[src/rtl/decoder_rr_arbiter_pkg.sv]
// Shared types and constants for the decoder-driven
// round-robin arbiter.
package decoder_rr_arbiter_pkg;

  localparam int N_REQ = 8;
  localparam int SEL_W = 3;

  typedef enum logic {
    IDLE  = 1'b0,
    GRANT = 1'b1
  } state_e;

  localparam logic [1:0] ENA_ON  = 2'b10;
  localparam logic [1:0] ENA_OFF = 2'b01;

  // First set bit at or above ptr, wrapping 7->0.
  function automatic logic [SEL_W-1:0] rr_pick(
    input logic [N_REQ-1:0] req,
    input logic [SEL_W-1:0] ptr
  );
    logic [2*N_REQ-1:0] dbl;
    logic [N_REQ-1:0]   rot;
    logic [SEL_W-1:0]   off;
    dbl = {req, req};
    rot = dbl[ptr +: N_REQ];
    off = '0;
    for (int k = N_REQ - 1; k >= 0; k--) begin
      if (rot[k]) off = SEL_W'(k);
    end
    return ptr + off;
  endfunction

endpackage

[src/rtl/decoder_rr_arbiter_decoder.sv]
// 3-to-8 decoder with a two-rail enable;
// outputs are all zero unless enabled.
module decoder
  import decoder_rr_arbiter_pkg::*;
(
  input  logic [SEL_W-1:0] iSel,
  input  logic [1:0]       iEna,
  output logic [N_REQ-1:0] oDec
);

  always_comb begin
    oDec = '0;
    if (iEna == ENA_ON) oDec[iSel] = 1'b1;
  end

endmodule

[src/rtl/decoder_rr_arbiter.sv]
// Round-robin arbiter with bounded hold; the
// one-hot grant comes from the decoder.
module decoder_rr_arbiter
  import decoder_rr_arbiter_pkg::*;
#(
  parameter int MAX_HOLD = 4
) (
  input  logic             iClk,
  input  logic             iRst_n,
  input  logic [N_REQ-1:0] iReq,
  output logic [SEL_W-1:0] oSel,
  output logic [1:0]       oEna,
  output logic [N_REQ-1:0] oGnt,
  output logic             oBusy
);

  localparam logic [3:0] HOLD_MAX = 4'(MAX_HOLD);

  state_e           state_q, state_d;
  logic [SEL_W-1:0] ptr_q, ptr_d;
  logic [3:0]       hold_q, hold_d;
  logic [SEL_W-1:0] sel_q, sel_d;
  logic [1:0]       ena_q, ena_d;
  logic             busy_q, busy_d;
  logic             release_w;

  assign release_w = !iReq[sel_q]
                  || (hold_q == HOLD_MAX);

  always_comb begin
    state_d = state_q;
    ptr_d   = ptr_q;
    hold_d  = hold_q;
    sel_d   = sel_q;
    ena_d   = ena_q;
    busy_d  = busy_q;
    unique case (state_q)
      IDLE: begin
        if (iReq != '0) begin
          state_d = GRANT;
          sel_d   = rr_pick(iReq, ptr_q);
          hold_d  = 4'd1;
          ena_d   = ENA_ON;
          busy_d  = 1'b1;
        end
      end
      GRANT: begin
        // Releasing forces one dead IDLE cycle and
        // pushes the current owner to lowest priority.
        if (release_w) begin
          state_d = IDLE;
          ptr_d   = sel_q + 3'd1;
          hold_d  = 4'd0;
          ena_d   = ENA_OFF;
          busy_d  = 1'b0;
        end else begin
          hold_d  = hold_q + 4'd1;
        end
      end
      default: state_d = IDLE;
    endcase
  end

  always_ff @(posedge iClk) begin
    if (!iRst_n) begin
      state_q <= IDLE;
      ptr_q   <= '0;
      hold_q  <= '0;
      sel_q   <= '0;
      ena_q   <= ENA_OFF;
      busy_q  <= 1'b0;
    end else begin
      state_q <= state_d;
      ptr_q   <= ptr_d;
      hold_q  <= hold_d;
      sel_q   <= sel_d;
      ena_q   <= ena_d;
      busy_q  <= busy_d;
    end
  end

  assign oSel  = sel_q;
  assign oEna  = ena_q;
  assign oBusy = busy_q;

  decoder u_dec (
    .iSel (sel_q),
    .iEna (ena_q),
    .oDec (oGnt)
  );

endmodule

[config.mk]
export PLATFORM = ihp-sg13g2
export DESIGN_NAME = decoder_rr_arbiter
export DESIGN_NICKNAME = d
export VERILOG_FILES = /design/src/rtl/decoder_rr_arbiter_pkg.sv /design/src/rtl/decoder_rr_arbiter_decoder.sv /design/src/rtl/decoder_rr_arbiter.sv
export SDC_FILE = /design/constraint.sdc
export NUM_CORES = 1
export LEC_CHECK = 0
export ABC_AREA = 1
export ABC_CLOCK_PERIOD_IN_PS = 1800
export BUFFER_PORTS_ARGS = -buffer_cell sg13g2_buf_1
export CORE_MARGIN = 25
export CORE_UTILIZATION = 40
export CTS_CLUSTER_SIZE = 4
export DETAILED_ROUTE_END_ITERATION = 8
export GPL_TIMING_DRIVEN = 1
export PLACE_DENSITY = 0.6
export SYNTH_ARGS = -nofsm -noshare
export SYNTH_HDL_FRONTEND = slang
export SYNTH_SLANG_ARGS = --single-unit
[constraint.sdc]
create_clock -name iClk -period 1.8 [get_ports iClk]
set_clock_uncertainty 0.05 [all_clocks]
set_input_delay 0.36 -clock iClk [delete_from_list [all_inputs] [get_ports iClk]]
set_output_delay 0.36 -clock iClk [all_outputs]
set_load 0.05 [all_outputs]
==> results of run 1 <==
==> cell usage in the layout, fill, tap and decap left out, types with 3 or more instances in the layout <==
| master | instances |
|---|---|
| a21oi_1 | 16 |
| nand4_1 | 4 |
| dfrbpq_1 | 12 |
| nor3_1 | 10 |
| nand3_1 | 24 |
| buf_1 | 31 |
| o21ai_1 | 9 |
| nand2b_1 | 5 |
| inv_1 | 19 |
| nand2_2 | 9 |
| buf_4 | 3 |
| xnor2_1 | 4 |
| nor2_1 | 10 |
| nand2_1 | 51 |
| tiehi | 13 |
==> worst max-delay path: stages, from the launching register on <==
cell and delay [ns]:
dfrbpq_1 0.23, buf_1 0.19, nand3_1 0.15, nand3_1 0.07, nand2_1 0.09, nor2_1 0.10
nand2_1 0.08, nand2_2 0.04, nand2b_2 0.05, xnor2_1 0.09, nand3_1 0.17, nand3_1 0.09
nand2_2 0.05, nor2b_2 0.06, nor2b_2 0.03
==> final timing paths <==
path,end,slack (ns),start,cells after the start
min,hold_q[3],0.25,hold_q[3],1
max,oSel[2],0.17,ptr_q[1],14
min reg2reg,hold_q[3],0.25,hold_q[3],1
max reg2reg,oSel[2],0.17,ptr_q[1],14
==> power groups by stage <==
stage                     Sequential [mW]  Combinational (mW)  Clock [mW]
after floorplan                     0.637               0.835           0
after CTS                           0.585                1.07       0.128
after global routing                0.598                1.21       0.139
after detailed placement            0.590                1.06           0
after global placement              0.591                1.07           0
final                               0.585                1.07       0.124
==> sequential cells by signal, indices dropped and copies added (netlist names) <==
name,flops
hold_q,4
oEna,2
ptr_q,3
oSel,3
state_q,1
==> what timing repair did <==
action / 4_1_cts / 5_1_grt
hold buffers: 0 / 0
setup endpoints to repair: 0 / 1
gates resized for setup: 0 / 2
setup buffers: 0 / 1
==> cells by family (layout without fill, tap and decap cells) <==
kind of cell              Yosys count  in the layout
buffers and inverters              27             57
other                               1             13
and+or+nand+nor                   125            125
AOI/OAI and AO/OA                  29             29
xor gates and xnor gates            5              5
DFF                                13             13
==> through the flow <==
step	utilization [%]	power, mW	hold WS [ns]
2_1_floorplan	-	1.472	0.2114
3_3_place_gp	46.36	1.657	0.2392
3_5_place_dp	46.36	1.653	0.2312
4_1_cts	47.27	1.780	0.2519
5_1_grt	47.47	1.951	0.2657
6_report	47.47	1.779	0.2484
==> layer usage <==
layer / vias up / GRT usage (%) / part of all wire [%]
Metal1: 736 / - / -
Metal2: 610 / 10.39 / 53
Metal3: 16 / 7.822 / 46
Metal4: 0 / 0 / 0.67
Metal5: - / 0 / 0
==> layout make-up <==
| class | count | area share, % |
|---|---|---|
| clock buffers | 3 | 1.695 |
| clock inverters | 1 | 0.2119 |
| inverters | 20 | 4.520 |
| multi-input cells | 159 | 55.58 |
| flip-flops and latches | 13 | 24.86 |
| tie cells | 13 | 3.672 |
| repair buffers | 33 | 9.463 |
==> run summary, run 1 <==
hold crit path type: reg2reg
fraction of layout cells with a size suffix above 1: 9.917%
routed length per instance: 20.41 um
worst-skew pair later-pin latency: 0.18 ns
power density cells: 692.6 mW/mm^2
syn avg cell area: 11.50 um^2
setup slack at placement: 0.09157 ns
Yosys top cell by area: dfrbpq_1
max_cap viols: 0
clock sink total: 13
Metal4 Routed Length: 33 um
Synth area leaders: dfrbpq_1 28%, nand2_1 16%, nand3_1 9.5%
FMAX: 612.7 MHz
well-tap cell count: 0
num ports: 24
cell area after synthesis: 0.002301 mm^2
Pleak: 182.4 nW
Remaining Overflow, GRT: 0
CP endpoint kind: register
Finished Layout Cells: 242
TritonRoute pass-1 iters: 4
status: complete, no violations
wire length on Metal2: 2631 um
flops & latches, synth: 13
H-tree depth: 1
worst slew pin tran: 0.2371 ns
die area: 0.01584 mm^2
post-synthesis cell type count: 32
Clk pwr share: 7.0%
Worst EP arrival: 1.65 ns
CTS clk-pin slew, worst paths: 0.05 ns
ys flop type: dfrbpq_1
unrepaired setup endpoints after global routing: no
maximum vdd ir drop: 5.616 mV
CTS buffer count: 3
sequential share of the synthesized area: 27.68%
Post-synth top cells: 51 x nand2_1, 24 x nand3_1, 18 x inv_1
vias: 1362
mux contribution to synthesized area: 0%
die span in y: 125.8 um
area fraction of the dominant cell type after synthesis: 27.68%
CTS Buffer Depth: 2
# fillers: 356
post-synthesis xor/xnor area fraction: 3.155%
GP Congestion: 0.5103
Combinational Power Share: 60.1%
vias in the first global route: 1418
Routed Antenna Nets: 0
crit path max fanout: 8
Final nets: 253
DRT iter0 DRCs: 61
antenna cell count: 0
CP Class: reg2reg
Worst EP required: 1.81 ns
CP startpoint kind: register
core area: 0.005412 mm^2
largest net degree at the start of global routing: 9
post-synthesis cell count: 200
overall global routing resource usage: 4.486%
row cnt: 19
antenna violations before repair: 0
post-placement cell area: 0.002509 mm^2
Yosys warnings: 1
DP HPWL: 4188 um
storage element area: 638.7 um^2
Sequential Power Share: 32.9%
Inst Count DP: 237
Post-Layout Inst Area: 0.002569 mm^2
Simple-Gate Fraction of Synth Area: 46.85%
DRT Wirelength: 4939 um
Final WS setup: 0.1680 ns
complex-gate fraction of the synthesized area: 12.06%
Slew HR: 90.54%
Avg Vias per Cell: 5.628
die width: 125.8 um
IO buf count: 23
minimum clock period: 1.632 ns
internal power: 0.9623 mW
setup tns final: 0 ns
pins over their fanout limit: 0
area of the multi-input gates: 0.001428 mm^2
TritonCTS clock tree: built
Tcrit/Tclk final: 90.67%
max-slew violations: 0
CTS root buffer: buf_4
main combinational cell family by area after synthesis: simple AND/OR/NAND/NOR gates
cell with the most instances after synthesis: nand2_1
drt drc: 0
Metal3 wire length: 2274 um
# setup viols final: 0
P_sw: 0.8169 mW
Synth-to-Final Area Change: 11.67%
first-pass GRT wire length: 8172 um
Initial Util: 42.51%
sw frac: 45.91%
Hold Fails Final Rpt: 0
(Power assumes the default switching activity.)
==> inputs of run 2 (changes only) <==
--- a/config.mk
+++ b/config.mk
@@ -6,7 +6,7 @@
 export NUM_CORES = 1
 export LEC_CHECK = 0
 export ABC_AREA = 1
-export ABC_CLOCK_PERIOD_IN_PS = 1800
+export ABC_CLOCK_PERIOD_IN_PS = 1700
 export BUFFER_PORTS_ARGS = -buffer_cell sg13g2_buf_1
 export CORE_MARGIN = 25
 export CORE_UTILIZATION = 40
==> constraint.sdc (replaced) <==
create_clock -name iClk -period 1.7 [get_ports iClk]
set_clock_uncertainty 0.05 [all_clocks]
set_input_delay 0.34 -clock iClk [delete_from_list [all_inputs] [get_ports iClk]]
set_output_delay 0.34 -clock iClk [all_outputs]
set_load 0.05 [all_outputs]
==> run 2 against run 1 <==
Maximum frequency is 6.7% higher. Sequential power is 6.3% higher. Critical path type unchanged. Total power is 9.4% higher. Setup slack better by 0.0024 ns. Clock power is 6% higher. Non-clock buffer count is 4 higher. Via count is 1.9% lower. Final cell count is 1.7% higher.
==> run summary, run 2 (same netlist as run 1, synthesis figures left out) <==
total power: 1.947 mW (+9.4%)
maximum vdd ir drop: 13.42 mV (+140%)
minimum clock period: 1.530 ns (-0.1024 ns)
CP max-delay cell: dfrbpq_1
antenna cell count: 0 (unchanged)
setup tns final: 0 ns (unchanged)
Finished Layout Cells: 246 (+1.7%)
pins over their fanout limit: 0 (unchanged)
TritonRoute pass-1 iters: 4 (unchanged)
CP endpoint kind: register
power density cells: 740.5 mW/mm^2 (+6.9%)
Combinational Power Share: 61.2% (+1.1 points)
Pleak: 180.3 nW (-1.2%)
Avg Vias per Cell: 5.431 (-3.5%)
Routed Antenna Nets: 0 (unchanged)
Remaining Overflow, GRT: 0 (unchanged)
CTS Hold Bufs: 0 (unchanged)
num ports: 24 (unchanged)
Reg with most FFs: hold_q
max FFs per register: 4 (unchanged)
overall global routing resource usage: 4.447% (-0.038 points)
Hold Fails Final Rpt: 0 (unchanged)
well-tap cell count: 0 (unchanged)
Tcrit/Tclk final: 89.98% (-0.69 points)
routed length per instance: 19.79 um (-3.0%)
worst-skew pair later-pin latency: 0.18 ns (about the same)
most frequent CP cell: nand2_2
DRT iter0 DRCs: 75 (+23%)
DRT Wirelength: 4869 um (-1.4%)
Synth-to-Final Area Change: 14.27%
utilization after layout: 48.58% (+1.1 points)
Final nets: 257 (+1.6%)
status: complete, no violations
H-tree depth: 1 (unchanged)
CTS root buffer: buf_4
CTS Buffer Depth: 2 (unchanged)
die width: 125.8 um (unchanged)
TritonCTS clock tree: built
Worst EP arrival: 1.54 ns (-0.11 ns)
internal power: 1.064 mW (+11%)
CP peak stage delay: 0.23 ns (about the same)
core area: 0.005412 mm^2 (unchanged)
Slew HR: 90.19% (-0.35 points)
vias in the first global route: 1366 (-3.7%)
IO buf count: 23 (unchanged)
max-slew violations: 0 (unchanged)
drt drc: 0 (unchanged)
CTS buffer count: 3 (unchanged)
first-pass GRT wire length: 8064 um (-1.3%)
row cnt: 19 (unchanged)
most frequent cells in the layout: 51 x nand2_1, 34 x buf_1, 24 x nand3_1, 19 x inv_1, 16 x a21oi_1
max_cap viols: 0 (unchanged)
Post-Layout Inst Area: 0.002629 mm^2 (+2.3%)
FMAX: 653.8 MHz (+6.7%)
Inst Count DP: 241 (+1.7%)
sw frac: 45.33% (-0.59 points)
# setup viols final: 0 (unchanged)
antenna violations before repair: 0 (unchanged)
CP Class: reg2reg
worst slew pin tran: 0.2460 ns (+0.008887 ns)
largest net degree at the start of global routing: 9 (unchanged)
unrepaired setup endpoints after global routing: no
Initial Util: 42.51% (unchanged)
hold crit path type: reg2reg
cell family with most CP delay: simple AND/OR/NAND/NOR gates
die area: 0.01584 mm^2 (unchanged)
CP bufs+invs: 1 (unchanged)
vias: 1336 (-1.9%)
most common cell after layout, fill and taps aside: nand2_1
GP Congestion: 0.5140 (+0.73%)
CP startpoint kind: register
fraction of layout cells with a size suffix above 1: 10.57% (+0.65 points)
Clk pwr share: 6.8% (-0.2 points)
DP HPWL: 4148 um (-0.96%)
P_sw: 0.8824 mW (+8.0%)
CTS clk-pin slew, worst paths: 0.04 ns (about the same)
Worst EP required: 1.71 ns (-0.10 ns)
Sequential Power Share: 32.0% (-0.9 points)
post-placement cell area: 0.002540 mm^2 (+1.2%)
crit path max fanout: 8 (unchanged)
crit-path cells: buf_4, nand3_1, nand2_2, nand2_2, and2_1, nor2_2, nand2_2, nand2b_2, xnor2_1, nand3_1, nand2_2, nand2b_2, nor2b_2, nor2b_2
clock sink total: 13 (unchanged)
die span in y: 125.8 um (unchanged)
## run 2: cell types whose count changed in the layout (fill, tap and decap cells not counted)
cell / delta
nor2_2: +1
buf_1: +3
buf_2: -2
nor2_1: -1
buf_4: +2
buf_8: +1
## run 2: worst paths after layout
check	end	slack [ns]	depth (start not counted)	startpoint
worst min-delay path	hold_q[3]	0.25	1	hold_q[3]
worst max-delay path	oSel[2]	0.17	14	ptr_q[1]
worst min register to register	hold_q[3]	0.25	1	hold_q[3]
worst max register to register	oSel[2]	0.17	14	ptr_q[1]
## run 2: layout make-up
type / instances / area, um^2
Fill cell: 352 / 2783
Timing Repair Buffer: 37 / 299.4
Clock inverter: 1 / 5.443
Tie cell: 13 / 94.35
Multi-Input combinational cell: 159 / 1432
Sequential cell: 13 / 638.7
Clock buffer: 3 / 43.55
Inverter: 20 / 116.1
## run 2: power groups by stage
stage / clock (mW) / sequential, mW / combinational, mW
floorplan: 0 / 0.675 / 0.884
global placement: 0 / 0.625 / 1.16
detailed placement: 0 / 0.625 / 1.15
CTS: 0.138 / 0.619 / 1.16
global route: 0.147 / 0.635 / 1.34
finish: 0.132 / 0.622 / 1.19
## run 2: what timing repair did
action | CTS | global route
gates resized for setup | 0 | 7
setup buffers | 0 | 1
setup endpoints to repair | 0 | 3
## run 2: per-layer routing
metal   up-vias  global-route usage [%]  wire length (um)
Metal1      747                       -                 -
Metal2      576                   10.86              2634
Metal3       13                   7.326              2191
Metal4        0                       0                42
Metal5        -                       0                 0
## run 2: worst reg2reg max path, stage by stage, from the launching register on
cell	delay (ns)
dfrbpq_1	0.23
buf_4	0.14
nand3_1	0.14
nand2_2	0.07
nand2_2	0.04
and2_1	0.10
nor2_2	0.08
nand2_2	0.06
nand2b_2	0.04
xnor2_1	0.09
nand3_1	0.15
nand2_2	0.06
nand2b_2	0.04
nor2b_2	0.08
nor2b_2	0.04
## run 2: metrics by stage
stage | setup slack, ns | hold WS [ns]
final | 0.1704 | 0.2537
after global routing | 0.01086 | 0.2802
after CTS | 0.04486 | 0.2604
after detailed placement | 0.03422 | 0.2467
after global placement | 0.05979 | 0.2393
after floorplan | 0.1656 | 0.2114
==> inputs of run 3 (changes only) <==
--- a/config.mk
+++ b/config.mk
@@ -9,11 +9,11 @@
 export ABC_CLOCK_PERIOD_IN_PS = 1700
 export BUFFER_PORTS_ARGS = -buffer_cell sg13g2_buf_1
 export CORE_MARGIN = 25
-export CORE_UTILIZATION = 40
+export CORE_UTILIZATION = 50
 export CTS_CLUSTER_SIZE = 4
 export DETAILED_ROUTE_END_ITERATION = 8
 export GPL_TIMING_DRIVEN = 1
-export PLACE_DENSITY = 0.6
+export PLACE_DENSITY = 0.73
 export SYNTH_ARGS = -nofsm -noshare
 export SYNTH_HDL_FRONTEND = slang
 export SYNTH_SLANG_ARGS = --single-unit
==> run 3 against run 2 <==
Non-clock buffer count decreased by 1. Sequential power decreased by 2%. Global-route usage increased by 0.65 points. Total power decreased by 1.4%. Largest power group unchanged.
==> run summary, run 3 (same netlist as run 1, synthesis figures left out) <==
r2r setup slk: 0.08 ns (-0.09 ns)
Routed Antenna Nets: 0 (unchanged)
die span in y: 117.8 um (-6.4%)
Hold Fails Final Rpt: 0 (unchanged)
CP bufs+invs: 2 (+1)
clock sink total: 13 (unchanged)
pins over their fanout limit: 0 (unchanged)
core area: 0.004318 mm^2 (-20%)
Slew HR: 90.27% (about the same)
fraction of layout cells with a size suffix above 1: 12.65% (+2.1 points)
die width: 117.8 um (-6.4%)
max_cap viols: 0 (unchanged)
row cnt: 17 (-2)
worst slew pin tran: 0.2440 ns (-0.002020 ns)
most common cell after layout, fill and taps aside: nand2_1
TritonCTS clock tree: built
CP startpoint kind: register
hold crit path type: reg2reg
worst r2r path cells: 16 (+2)
max FFs per register: 4 (unchanged)
Tcrit/Tclk final: 95.23% (+5.3 points)
TritonRoute pass-1 iters: 4 (unchanged)
Metal3 usage: 7.196% (-0.13 points)
Final nets: 256 (-0.39%)
DRT iter0 DRCs: 157 (+110%)
CP Class: reg2reg
# setup viols final: 0 (unchanged)
num ports: 24 (unchanged)
Final WS setup: 0.08113 ns (-0.08927 ns)
minimum clock period: 1.619 ns (+0.08927 ns)
CTS buffer count: 3 (unchanged)
# fillers: 258 (-27%)
largest net degree at the start of global routing: 9 (unchanged)
vias in the first global route: 1378 (+0.88%)
FMAX: 617.7 MHz (-5.5%)
Worst EP required: 1.71 ns (about the same)
power density cells: 739.6 mW/mm^2 (-0.12%)
Remaining Overflow, GRT: 0 (unchanged)
max-slew violations: 0 (unchanged)
hold-critical path endpoint: hold_q[3]
crit-path cells: inv_4, buf_2, nand2_1, nand3_1, nand3_1, nand2_1, nor2_1, nand2_1, nand2_2, nand2b_2, xnor2_1, nand3_1, nand3_1, nand2_2, nor2b_2, nor2b_2
FF-to-FF Start: ptr_q[0]
CP peak stage delay: 0.23 ns (about the same)
CTS Hold Bufs: 0 (unchanged)
post-placement cell area: 0.002518 mm^2 (-0.86%)
Synth-to-Final Area Change: 12.86%
CP max-delay cell: dfrbpq_2
CP endpoint kind: register
overall global routing resource usage: 5.101% (+0.65 points)
r2r endpoint: oSel[2]
die area: 0.01389 mm^2 (-12%)
utilization after layout: 60.13% (+12 points)
first-pass GRT wire length: 8323 um (+3.2%)
Reg with most FFs: hold_q
DP HPWL: 4326 um (+4.3%)
Worst EP arrival: 1.63 ns (+0.09 ns)
routed length per instance: 20.81 um (+5.2%)
antenna cell count: 0 (unchanged)
H-tree depth: 1 (unchanged)
Hold Path Depth: 1 (unchanged)
setup tns final: 0 ns (unchanged)
CP startpoint: ptr_q[0]
final hold slack: 0.2521 ns (-0.001527 ns)
most frequent CP cell: nand3_1
most frequent cells in the layout: 49 x nand2_1, 32 x buf_1, 24 x nand3_1, 18 x inv_1, 16 x a21oi_1
global-route layer with the greatest usage: Metal2
CTS root buffer: buf_2
Avg Vias per Cell: 5.833 (+7.4%)
Pleak: 114.1 nW (-37%)
DRT Wirelength: 5099 um (+4.7%)
cell family with most CP delay: simple AND/OR/NAND/NOR gates
GP Congestion: 0.4960 (-3.5%)
IO buf count: 23 (unchanged)
maximum vdd ir drop: 6.245 mV (-53%)
vias: 1429 (+7.0%)
status: complete, no violations
setup slack at placement: -0.002764 ns (-0.03698 ns)
CTS clk-pin slew, worst paths: 0.08 ns (+0.04 ns)
Initial Util: 53.28% (+11 points)
well-tap cell count: 0 (unchanged)
antenna violations before repair: 0 (unchanged)
grt Metal4 use: 0.3021% (+0.30 points)
Metal2 GRT Util: 13.73% (+2.9 points)
crit path max fanout: 5 (-3)
CTS Buffer Depth: 2 (unchanged)
drt drc: 0 (unchanged)
hold path startpoint: hold_q[3]
worst-skew pair later-pin latency: 0.17 ns (about the same)
Post-Layout Inst Area: 0.002596 mm^2 (-1.2%)
[run 3: changes by cell type in the layout (fill, tap and decap cells not counted), moves of 2 or more]
| cell | delta |
|---|---|
| nand2_2 | +2 |
| buf_1 | -2 |
| buf_2 | +6 |
| nand2_1 | -2 |
| buf_4 | -4 |
[run 3: routing by layer]
metal | vias to the layer above | part of all wire (%) | wire (um)
Metal4 | 0 | 4.8 | 244
Metal3 | 51 | 39 | 1971
Metal2 | 637 | 57 | 2883
Metal1 | 741 | - | -
Metal5 | - | 0 | 0
[run 3: how the worst max path moves through the flow]
stage	endpoint	slack, ns	depth (start not counted)
after floorplan	oGnt[0]	0.17	4
after global placement	oSel[2]	0.09	16
after detailed placement	oSel[2]	-0.003	16
after CTS	oSel[2]	0.05	16
after global routing	oSel[2]	-0.03	18
final	oSel[2]	0.08	16
[run 3: per-stage QoR]
stage | power [mW] | std cells
after CTS | 1.865 | 242
after global routing | 2.092 | 245
after floorplan | 1.559 | 212
after detailed placement | 1.766 | 238
final | 1.920 | 245
after global placement | 1.720 | 238
[run 3: cell type report]
cell class                      count  area, um^2  share of cell area, %
Multi-Input combinational cell    159        1437                  55.35
Clock inverter                      1       5.443                 0.2096
Inverter                           20       117.9                  4.542
Tie cell                           13       94.35                  3.634
Timing Repair Buffer               36       274.0                  10.55
Clock buffer                        3       27.22                  1.048
Sequential cell                    13       640.5                  24.67
[run 3: worst register-to-register path, stage delays in order, from the launching register on]
cell	delay [ns]
dfrbpq_2	0.23
inv_4	0.04
buf_2	0.09
nand2_1	0.05
nand3_1	0.11
nand3_1	0.08
nand2_1	0.08
nor2_1	0.10
nand2_1	0.08
nand2_2	0.04
nand2b_2	0.05
xnor2_1	0.10
nand3_1	0.17
nand3_1	0.09
nand2_2	0.05
nor2b_2	0.06
nor2b_2	0.03
[run 3: power by group]
group / internal [mW] / total, mW / switching, mW
combinational: 0.445 / 1.21 / 0.762
sequential: 0.544 / 0.612 / 0.0681
clock: 0.0374 / 0.102 / 0.0640
total: 1.03 / 1.92 / 0.895
[run 3: what timing repair did]
item	in CTS	in global routing
gates resized for setup	1	8
pin swaps	0	6
setup endpoints to repair	1	2
setup buffers	0	3
